[src/rtl/vga_range_ctrl.sv]
// vga_range_ctrl: automatic / manual gain ranging for a variable-gain amplifier.
// It takes the peak of four channel amplitudes and steps the 5-bit gain code
// down when the peak is above UPPER_TH and up when it is below LOWER_TH. After
// each gain load the block waits SETTLE_CYCLES clocks before it accepts
// another measurement.
// Optional feature: define VGA_HOLDOFF_EN to require HOLDOFF consecutive
// under-threshold evaluations before an up-step is taken.
module vga_range_ctrl #(
  parameter logic [15:0] UPPER_TH      = 16'd20000,
  parameter logic [15:0] LOWER_TH      = 16'd5000,
  parameter logic [2:0]  STEP          = 3'd3,
  parameter logic [15:0] SETTLE_CYCLES = 16'd1000,
  parameter logic [4:0]  GAIN_INIT     = 5'd16,
  parameter logic [3:0]  HOLDOFF       = 4'd4
) (
  input  logic        clk,
  input  logic        rst,
  input  logic        auto_enable,
  input  logic        ready,
  input  logic [4:0]  vga_manual,
  input  logic [15:0] signal_max_a,
  input  logic [15:0] signal_max_b,
  input  logic [15:0] signal_max_c,
  input  logic [15:0] signal_max_d,
  output logic [4:0]  vga_out,
  output logic        vga_load,
  output logic        busy,
  output logic        over_range,
  output logic        under_range
);

  typedef enum logic [1:0] {IDLE, EVAL, LOAD, SETTLE} state_t;

  state_t      state_q, state_d;
  logic [4:0]  gain_q, gain_d;
  logic [4:0]  next_q, next_d;
  logic [15:0] peak_q, peak_d;
  logic [15:0] cnt_q, cnt_d;
  logic        over_q, over_d;
  logic        under_q, under_d;

  logic [15:0] max_ab, max_cd, max_all;
  logic [5:0]  gain_ext, step_ext, up_sum, down_diff;
  logic [4:0]  up_gain, down_gain, eval_gain;
  logic        peak_hi, peak_lo;

  // Four-way maximum of the channel amplitudes.
  assign max_ab  = (signal_max_a > signal_max_b) ? signal_max_a : signal_max_b;
  assign max_cd  = (signal_max_c > signal_max_d) ? signal_max_c : signal_max_d;
  assign max_all = (max_ab > max_cd) ? max_ab : max_cd;

  // Step arithmetic is carried out in 6 bits so that a clamp can never wrap
  // around (for example 30+3 must give 31, not 1).
  assign gain_ext  = {1'b0, gain_q};
  assign step_ext  = {3'b000, STEP};
  assign up_sum    = gain_ext + step_ext;
  assign down_diff = gain_ext - step_ext;
  assign up_gain   = (up_sum > 6'd31) ? 5'd31 : up_sum[4:0];
  assign down_gain = (gain_ext < step_ext) ? 5'd0 : down_diff[4:0];

  // Equality with either threshold counts as in band.
  assign peak_hi = (peak_q > UPPER_TH);
  assign peak_lo = (peak_q < LOWER_TH);

`ifdef VGA_HOLDOFF_EN
  logic [3:0] run_q, run_d;
  logic       up_allow;

  // An up-step is allowed on the HOLDOFF-th consecutive low evaluation.
  assign up_allow = (({1'b0, run_q} + 5'd1) >= {1'b0, HOLDOFF});

  // Run counter of consecutive under-threshold evaluations.
  always_ff @(posedge clk or posedge rst) begin
    if (rst) run_q <= '0;
    else     run_q <= run_d;
  end
`endif

  // Gain proposed by the current evaluation (equal to gain_q means hold).
  always_comb begin
    eval_gain = gain_q;
`ifdef VGA_HOLDOFF_EN
    run_d = run_q;
    if (state_q == EVAL) begin
      run_d = '0;
      if (peak_hi) begin
        eval_gain = down_gain;
      end else if (peak_lo) begin
        if (up_allow) eval_gain = up_gain;
        else          run_d     = run_q + 4'd1;
      end
    end else if (state_q == LOAD) begin
      run_d = '0;
    end
`else
    if (peak_hi)      eval_gain = down_gain;
    else if (peak_lo) eval_gain = up_gain;
`endif
  end

  // State, gain, peak and flag registers.
  always_ff @(posedge clk or posedge rst) begin
    if (rst) begin
      state_q <= IDLE;
      gain_q  <= GAIN_INIT;
      next_q  <= GAIN_INIT;
      peak_q  <= '0;
      cnt_q   <= '0;
      over_q  <= 1'b0;
      under_q <= 1'b0;
    end else begin
      state_q <= state_d;
      gain_q  <= gain_d;
      next_q  <= next_d;
      peak_q  <= peak_d;
      cnt_q   <= cnt_d;
      over_q  <= over_d;
      under_q <= under_d;
    end
  end

  // Next-state logic. ready outside IDLE is simply not looked at, so it is
  // dropped; auto_enable is only sampled in IDLE, so a mode change never
  // aborts a sequence that is already running.
  always_comb begin
    state_d = state_q;
    gain_d  = gain_q;
    next_d  = next_q;
    peak_d  = peak_q;
    cnt_d   = cnt_q;
    over_d  = over_q;
    under_d = under_q;
    case (state_q)
      IDLE: begin
        if (auto_enable) begin
          if (ready) begin
            peak_d  = max_all;
            state_d = EVAL;
          end
        end else if (vga_manual != gain_q) begin
          next_d  = vga_manual;
          state_d = LOAD;
        end
      end
      EVAL: begin
        over_d  = peak_hi && (gain_q == 5'd0);
        under_d = peak_lo && (gain_q == 5'd31);
        if (eval_gain != gain_q) begin
          next_d  = eval_gain;
          state_d = LOAD;
        end else begin
          state_d = IDLE;
        end
      end
      LOAD: begin
        gain_d  = next_q;
        cnt_d   = SETTLE_CYCLES - 16'd1;
        state_d = SETTLE;
      end
      SETTLE: begin
        if (cnt_q == 16'd0) state_d = IDLE;
        else                cnt_d   = cnt_q - 16'd1;
      end
      default: state_d = IDLE;
    endcase
  end

  assign vga_out     = gain_q;
  assign vga_load    = (state_q == LOAD);
  assign busy        = (state_q != IDLE);
  assign over_range  = over_q;
  assign under_range = under_q;

endmodule

[config.mk]
export PLATFORM = ihp-sg13g2
export DESIGN_NAME = vga_range_ctrl
export DESIGN_NICKNAME = d
export VERILOG_FILES = /design/src/rtl/vga_range_ctrl.sv
export SDC_FILE = /design/constraint.sdc
export NUM_CORES = 1
export LEC_CHECK = 0
export ABC_AREA = 1
export BUFFER_PORTS_ARGS = -buffer_cell sg13g2_buf_2
export CORE_MARGIN = 30
export CORE_UTILIZATION = 53
export CTS_BUF_LIST = sg13g2_buf_8 sg13g2_buf_16
export DETAILED_ROUTE_END_ITERATION = 10
export PLACE_DENSITY = 0.81
export SLEW_MARGIN = 15
export SYNTH_ARGS = -nofsm -noshare
export SYNTH_HDL_FRONTEND = slang
export SYNTH_SLANG_ARGS = --single-unit
[constraint.sdc]
create_clock -name clk -period 2.17 [get_ports clk]
set_clock_uncertainty 0.05 [all_clocks]
set_input_delay 0.217 -clock clk [delete_from_list [all_inputs] [get_ports clk]]
set_output_delay 0.217 -clock clk [all_outputs]
set_load 0.01 [all_outputs]
# --- After elaboration in Yosys (flattened, before gate mapping) ---
# Cells that the tools add are included.
totals:
  out_inout_bits: 9
  regBits: 46
  inputBits: 73
  elab_cells: 61
classes:
  n_eq_ne: 13
  n_mux: 19
  order_cmp: 7
  reduce_logical: 12
  addsub: 3
ops:
  columns: ["op", "count"]
  rows:
  - ["2-to-1 mux 16 bit", 4]
  - ["> comparator 16 bit", 3]
  - ["2-to-1 mux 5 bit", 7]
  - ["case mux 16 bit (2 select lines)", 1]
  - ["> comparator 16 x 15 -> 1 bit (second input constant)", 1]
  - ["logical NOT 16 bit", 1]
  - ["less-than comparator 16 x 13 -> 1 bit (second input constant)", 1]
  - ["subtractor 16 x 1 -> 16 bit (second input constant)", 1]
  - ["2-to-1 mux 2 bit", 5]
  - ["!= test 2 bit (second input constant)", 5]
  - ["!= test 5 bit", 2]
  - ["case mux 5 bit (2 select lines)", 1]
  - ["case mux 2 bit (4 select lines)", 1]
  - ["adder 5 x 2 -> 6 bit (second input constant)", 1]
  - ["> comparator 6 x 5 -> 1 bit (second input constant)", 1]
  - ["!= test 3 bit (second input constant)", 2]
  - ["AND reduction 3 bit", 2]
  - ["nonzero test 2 bit", 3]
  - ["== test 5 bit (second input constant)", 1]
  - ["logical NOT 5 bit", 1]
  - ["less-than comparator 5 x 2 -> 1 bit (second input constant)", 1]
  - ["subtractor 5 x 2 -> 5 bit (second input constant)", 1]
  - ["== test 2 bit (second input constant)", 2]
  - ["AND reduction 4 bit", 1]
  - ["other kinds (4)", 5]

# --- Longest topological paths before layout ---
# Gate-level depths: netlist of run 1.
logic_depth:
  depth_word: 8
  mapped_depth: 30
  ltp_nobuf: 29

# --- Least setup slack after synthesis of run 1 ---
# No wires, ideal clock.
synth_path:
  path_kind: "input to register"
  from: "input signal_max_a[15]"
  to: "register peak_q[8]"
  path_stages: 21
  arrival_ns: 1.865
  setup_time_ns: 0.120
  required_ns: 2.000
  slack_ns: 0.135
  path_buffers: 4
  cell_sequence: "xor2_1 > nor3_2 > nand2_2 > nor2_2 > nand2_2 > nand2_2 > nand2_2 > buf_8 > buf_8 > o21ai_1 > xor2_1 > nor2_2 > nand3_1 > nor2_2 > nand3_1 > buf_4 > nand2_2 > buf_8 > nand2_2 > nand3_1 > nand2_1"
synth_via:
  elab_chain_cells: 4
synth_lines:
  columns: ["item", "line", "rtl"]
  rows:
  - ["start: declaration", "21", "input logic [15:0] signal_max_a,"]
  - ["> comparator 16 bit", "48", "assign max_ab = (signal_max_a > signal_max_b) ? signal_max_a : signal_max_b;"]
  - ["2-to-1 mux 16 bit (*)", "48", null]
  - ["> comparator 16 bit", "50", "assign max_all = (max_ab > max_cd) ? max_ab : max_cd;"]
  - ["2-to-1 mux 16 bit (*)", "50", null]
  - ["end signal: assignment", "115", "peak_q <= peak_d;"]
  - ["end: declaration", "37", "logic [15:0] peak_q, peak_d;"]
# Every way passes the cells marked *; elsewhere a longest branch is shown, timed or not.
# A chain may end at the register's enable or synchronous reset.

# --- Worst setup path after layout of run 1 ---
layout_path:
  from: "input signal_max_c[9]"
  to: "register peak_q[0]"
layout_via:
  elab_chain_cells: 4
layout_lines:
  columns: ["item", "line", "rtl"]
  rows:
  - ["start: declaration", "23", "input logic [15:0] signal_max_c,"]
  - ["> comparator 16 bit", "49", "assign max_cd = (signal_max_c > signal_max_d) ? signal_max_c : signal_max_d;"]
  - ["2-to-1 mux 16 bit (*)", "49", null]
  - ["> comparator 16 bit", "50", null]
  - ["2-to-1 mux 16 bit (*)", "50", null]
# Marked as above.

==> results.sh, run 1 <==
export IMPL_status="finished, violations left"
export IMPL_violations="setup timing"
export IMPL_netlist_instances=726
export IMPL_cts_clk_slew_worst_paths_ns=0.03
export IMPL_r2r_end="cnt_q[0]"
export IMPL_cts_max_level=3
export IMPL_ys_seq_area_frac=0.283
export IMPL_synth_cell_types=30
export IMPL_syn_nets=799
export IMPL_worstHoldStart="cnt_q[15]"
export IMPL_holdPathStages=2
export IMPL_drive_gt1_frac=0.268
export IMPL_grtUsagemetal3=0.106
export IMPL_end_kind="flop"
export IMPL_grt_pass1_vias=4949
export IMPL_finalSetupViolCount=16
export IMPL_areaGrowthSynthToFinish_pct=33.2
export IMPL_postCtsHoldBufs=0
export IMPL_row_count=32
export IMPL_hold_path_endpoint="cnt_q[15]"
export IMPL_clkLatencyLatePin_ns=0.17
export IMPL_gr_total_overflow=0
export IMPL_drtPass1Iterations=5
export IMPL_fin_ws_ns=-0.0678
export IMPL_cts_root_buf="buf_8"
export IMPL_grtUsageTotal=0.0731
export IMPL_n_antenna_cell=0
export IMPL_critPathMaxFanout=8
export IMPL_required_ns=2.17
export IMPL_fmax_mhz=447
export IMPL_maxCapViolCount=0
export IMPL_yosys_warnings=1
export IMPL_cp_arrival_ns=2.24
export IMPL_ys_ff_latch=46
export IMPL_grt_use_metal2=0.193
export IMPL_antenna_left=0
export IMPL_vias=5399
export IMPL_rsz0062_at_grt="yes"
export IMPL_gp_congestion=0.554
export IMPL_routedWlPerCell_um=20.1
export IMPL_hold_violations=0
export IMPL_cts_tree="done"
export IMPL_p_total_w=0.00383
export IMPL_min_period_ns=2.24
export IMPL_drv_fanout=0
export IMPL_die_y_um=183
export IMPL_synth_area_um2=7970
export IMPL_drv_slew=0
export IMPL_crit_type="in2reg"
export IMPL_syn_mean_instance_area_um2=11.0
export IMPL_ctsLongestPathBuffers=2
export IMPL_multi_input_area_um2=5050
export IMPL_wirelength_mm=19.8
export IMPL_hold_path_class="reg2reg"
export IMPL_layout_area_seq_um2=2260
export IMPL_cts_made_buffers=9
export IMPL_r2r_start="cnt_q[0]"
export IMPL_crit_path_start_kind="input pin"
export IMPL_antenna_found_initial=0
export IMPL_fin_util=0.719
export IMPL_initial_core_util=0.540
export IMPL_drtIter0Drc=253
export IMPL_dp_hpwl_mm=15.9
export IMPL_whs_ns=0.233
export IMPL_p_leak_nw=329
export IMPL_drc=0
export IMPL_grt_max_degree=9
export IMPL_vdd_ir_drop_max_v=0.0228
export IMPL_grt_pass1_wl_mm=29.2
export IMPL_core_um2=14700
export IMPL_reg2reg_depth=29
export IMPL_via_per_inst=5.49
export IMPL_rrSetupSlack_ns=0
export IMPL_fin_crit_sh=1.03
export IMPL_io_pins=82
export IMPL_fin_nets=1056
export IMPL_cts_sinks=46
export IMPL_timing_slew_headroom=0.861
export IMPL_port_buffers=81
export IMPL_dieArea_um2=33400
export IMPL_taps=0
export IMPL_fill_cells=734
export IMPL_die_w_um=183
export IMPL_tightest_slew_ns=0.347
export IMPL_busiest_layer="Metal2"
export IMPL_use_metal4=0.00318
export IMPL_powerDensity_nw_per_um2=361
[report_power, final]
part | switching [W] | total (W) | internal, W
clock network | 0.000204 | 0.000511 | 0.000307
registers | 0.000142 | 0.00166 | 0.00152
logic | 0.000958 | 0.00165 | 0.000694
[synthesized netlist by cell type]
library cell	instances	area (um^2)
a21o_1	5	63.5
a21oi_1	43	390
a221oi_1	1	14.5
a22oi_1	8	86.8
and2_1	1	9.07
buf_1	3	21.8
buf_2	6	54.4
buf_4	2	29.0
buf_8	6	142
dfrbpq_1	46	2250
inv_1	85	463
inv_2	22	160
inv_4	2	21.8
mux2_1	2	36.3
nand2_1	186	1350
nand2_2	32	348
nand2b_1	11	99.8
nand3_1	55	499
nand3b_1	3	38.1
nand4_1	3	32.7
nor2_1	79	573
nor2_2	21	229
nor2b_1	14	127
nor2b_2	1	12.7
nor3_1	5	45.4
nor3_2	5	81.6
nor4_1	6	65.3
o21ai_1	62	562
xnor2_1	7	102
xor2_1	4	58.1
[per-stage QoR]
stage	instances	cell area (um^2)	setup WS (ns)	TNS, ns
finish	983	10600	-0.0678	-0.625
global route	983	10600	-0.244	-5.50
CTS	954	9920	0.00871	0
detailed placement	942	9680	-0.204	-2.86
global placement	942	9680	-0.116	-1.44
floorplan	726	7970	0.135	0
[state kept, by name, summed over array words and instances (netlist names)]
signal       cells
state_q          2
next_q           5
over_range       1
peak_q          16
cnt_q           16
under_range      1
vga_out          5
[cells by family after synthesis]
| family | Yosys count | share of synthesized area |
|---|---|---|
| muxes | 2 | 0.00455 |
| DFF | 46 | 0.283 |
| and+or+nand+nor | 422 | 0.441 |
| AOI/OAI and AO/OA | 119 | 0.140 |
| xor gates and xnor gates | 11 | 0.0200 |
| buffers and inverters | 126 | 0.112 |
[layer usage]
metal / wire [um] / vias to the layer above
Metal1: - / 2848
Metal2: 10900 / 2366
Metal3: 7690 / 185
Metal4: 1160 / 0
Metal5: 0 / -
[critical path, stage by stage]
cell     delay [ns]
buf_2          0.07
nand2_1        0.06
nand2_2        0.10
inv_2          0.05
nand2_2        0.05
nor2_2         0.07
nand2_2        0.06
nor3_2         0.11
nor2_2         0.05
nand2_2        0.04
nand2_2        0.09
buf_8          0.11
o21ai_1        0.20
o21ai_1        0.13
nor2_2         0.08
nand3_1        0.13
nor2_2         0.09
nand3_1        0.17
buf_2          0.15
nand3_1        0.06
nand3_1        0.11
nand2_1        0.05
[cells in the final DEF, fill, tap and decap left out, types with 2 or more instances in the layout]
cell	instances
nand3_1	55
xor2_1	4
nor2b_1	13
nor4_1	5
inv_1	79
nor2_2	38
buf_4	3
nor2b_2	2
nor2_1	62
a21oi_1	38
a21o_1	5
nand2_1	155
nor3_2	6
inv_4	6
a21oi_2	5
buf_2	83
nand3b_1	3
nand2_2	63
o21ai_1	62
dfrbpq_2	3
buf_1	159
a22oi_1	8
nand2b_1	11
xnor2_1	7
buf_8	26
mux2_1	2
dfrbpq_1	43
inv_2	25
nor3_1	4
nand4_1	3
[timing repair]
action,4_1_cts,5_1_grt
setup buffers,1,29
setup endpoints to repair,26,37
pin swaps,3,67
gates resized for setup,3,92
[layout make-up]
type / instances / area share
Multi-Input combinational cell: 554 / 0.476
Clock inverter: 2 / 0.00103
Timing Repair Buffer: 263 / 0.226
Inverter: 109 / 0.0645
Sequential cell: 46 / 0.213
Clock buffer: 9 / 0.0200
[worst max path at each step]
stage | start | end | slack (ns) | cells after the start
3_3_place_gp | signal_max_d[11] | peak_q[5] | -0.12 | 27
6_report | signal_max_c[9] | peak_q[0] | -0.07 | 22
5_1_grt | signal_max_d[14] | peak_q[12] | -0.24 | 22
2_1_floorplan | signal_max_a[15] | peak_q[8] | 0.13 | 21
3_5_place_dp | signal_max_d[11] | peak_q[5] | -0.20 | 27
4_1_cts | cnt_q[2] | cnt_q[12] | 0.009 | 30
No activity file was read; power rests on OpenSTA's default activity.
==> run 2, diff against run 1 <==
--- a/config.mk
+++ b/config.mk
@@ -11,7 +11,7 @@
 export CORE_UTILIZATION = 53
 export CTS_BUF_LIST = sg13g2_buf_8 sg13g2_buf_16
 export DETAILED_ROUTE_END_ITERATION = 10
-export PLACE_DENSITY = 0.81
+export PLACE_DENSITY = 0.79
 export SLEW_MARGIN = 15
 export SYNTH_ARGS = -nofsm -noshare
 export SYNTH_HDL_FRONTEND = slang
==> results.sh, run 2 (synthesis results as in run 1) <==
export IMPL_drv_slew=0
export IMPL_die_w_um=183
export IMPL_swShare=0.339
export IMPL_taps=0
export IMPL_finalSetupViolCount=20
export IMPL_tightest_slew_ns=0.295
export IMPL_fill_cells=713
export IMPL_cts_made_buffers=9
export IMPL_hold_violations=0
export IMPL_cts_max_level=3
export IMPL_drive_gt1_frac=0.250
export IMPL_seq_power_share=0.433
export IMPL_maxCapViolCount=0
export IMPL_dp_hpwl_mm=16.1
export IMPL_grtUsageTotal=0.0757
export IMPL_combPwrFrac=0.434
export IMPL_largest_registers="cnt_q x16, peak_q x16"
export IMPL_use_metal4=0.000794
export IMPL_grt_use_metal2=0.211
export IMPL_crit_path_start_kind="input pin"
export IMPL_end_kind="flop"
export IMPL_clockPowerShare=0.132
export IMPL_cp_arrival_ns=2.24
export IMPL_io_pins=82
export IMPL_crit_type="in2reg"
export IMPL_die_y_um=183
export IMPL_cts_tree="done"
export IMPL_grt_pass1_wl_mm=30.5
export IMPL_n_antenna_cell=0
export IMPL_p_leak_nw=312
export IMPL_ctsLongestPathBuffers=2
export IMPL_fin_ws_ns=-0.0653
export IMPL_routedWlPerCell_um=20.4
export IMPL_whs_ns=0.233
export IMPL_busiest_layer="Metal2"
export IMPL_fmax_mhz=447
export IMPL_cts_clk_slew_worst_paths_ns=0.03
export IMPL_drtIter0Drc=386
export IMPL_row_count=32
export IMPL_cp_slowest_stage_delay_ns=0.22
export IMPL_clkLatencyLatePin_ns=0.17
export IMPL_critPathMaxFanout=8
export IMPL_grtUsagemetal3=0.104
export IMPL_wirelength_mm=20.9
export IMPL_vias=5752
export IMPL_rsz0062_at_grt="yes"
export IMPL_grt_max_degree=9
export IMPL_min_period_ns=2.24
export IMPL_antenna_left=0
export IMPL_status="finished, violations left"
export IMPL_layout_common_cells="buf_1 (203), nand2_1 (159), buf_2 (79), inv_1 (74), nor2_1 (66)"
export IMPL_antenna_found_initial=0
export IMPL_cts_root_buf="buf_8"
export IMPL_slowest_stage="nand4_1"
export IMPL_p_int_w=0.00255
export IMPL_fin_nets=1099
export IMPL_core_um2=14700
export IMPL_drv_fanout=0
export IMPL_crit_top_cell="nand2_2"
export IMPL_final_common_cell="buf_1"
export IMPL_via_per_inst=5.61
export IMPL_fin_util=0.741
export IMPL_cts_sinks=46
export IMPL_p_sw_w=0.00131
export IMPL_grt_pass1_vias=5142
export IMPL_port_buffers=81
export IMPL_timing_slew_headroom=0.882
export IMPL_gp_congestion=0.568
export IMPL_initial_core_util=0.540
export IMPL_drtPass1Iterations=5
export IMPL_dieArea_um2=33400
export IMPL_gr_total_overflow=0
export IMPL_violations="setup timing"
export IMPL_areaGrowthSynthToFinish_pct=37.2
export IMPL_required_ns=2.17
export IMPL_vdd_ir_drop_max_v=0.0177
export IMPL_powerDensity_nw_per_um2=352
export IMPL_drc=0
export IMPL_fin_crit_sh=1.03
export IMPL_hold_path_class="reg2reg"
## run 2: metal layers
metal	up-vias	routed length (um)	part of all wire
Metal1	2942	-	-
Metal3	254	7770	0.37
Metal4	4	1440	0.069
Metal5	-	33	0.0016
Metal2	2552	11700	0.56
## run 2: path summary, 6_finish.rpt
path | startpoint | to | slack [ns] | cells after the start
worst max-delay path | signal_max_d[11] | peak_q[13] | -0.07 | 25
worst min-delay path | next_q[4] | vga_out[4] | 0.23 | 2
worst max register to register | cnt_q[2] | cnt_q[8] | -0.04 | 31
worst min register to register | next_q[4] | vga_out[4] | 0.23 | 2
max in group asynchronous | rst | cnt_q[4] | 1.11 | 5
min in group asynchronous | rst | peak_q[0] | 0.31 | 2
## run 2: repair_timing
item,in CTS,in global routing
setup endpoints to repair,22,37
hold buffers,0,0
resized for setup,7,87
setup buffers,18,44
endpoints found under the hold margin,0,0
pin swaps,13,73
## run 2: worst max-delay path, delay by kind of cell
| family | cells | cell delay, ns |
|---|---|---|
| AO/OA/AOI/OAI | 3 | 0.27 |
| AND/OR/NAND/NOR | 15 | 1.27 |
| buffers and inverters | 7 | 0.49 |
## run 2: power by group through the flow
| stage | Combinational (W) | Sequential, W | Clock (W) |
|---|---|---|---|
| 2_1_floorplan | 0.000979 | 0.00163 | 0 |
| 3_3_place_gp | 0.00139 | 0.00165 | 0 |
| 3_5_place_dp | 0.00145 | 0.00167 | 0 |
| 4_1_cts | 0.00150 | 0.00166 | 0.000521 |
| 5_1_grt | 0.00185 | 0.00169 | 0.000552 |
| 6_report | 0.00167 | 0.00167 | 0.000510 |
## run 2: area by class of cell
class / count / area (um^2) / share of cell area
Multi-Input combinational cell: 554 / 5010 / 0.458
Timing Repair Buffer: 306 / 2760 / 0.252
Sequential cell: 46 / 2260 / 0.207
Inverter: 109 / 686 / 0.0627
Clock buffer: 9 / 212 / 0.0194
Clock inverter: 2 / 10.9 / 0.000996
## run 2: metrics by stage
| stage | worst slack, ns | total power, W | cells | TNS (ns) | cell area (um^2) |
|---|---|---|---|---|---|
| final | -0.0653 | 0.00385 | 1026 | -0.837 | 10900 |
| after global routing | -0.268 | 0.00409 | 1026 | -6.74 | 10900 |
| after CTS | -0.00117 | 0.00368 | 985 | -0.00117 | 10100 |
| after detailed placement | -0.203 | 0.00312 | 956 | -2.76 | 9740 |
| after global placement | -0.116 | 0.00304 | 956 | -1.49 | 9740 |
| after floorplan | 0.135 | 0.00261 | 726 | 0 | 7970 |
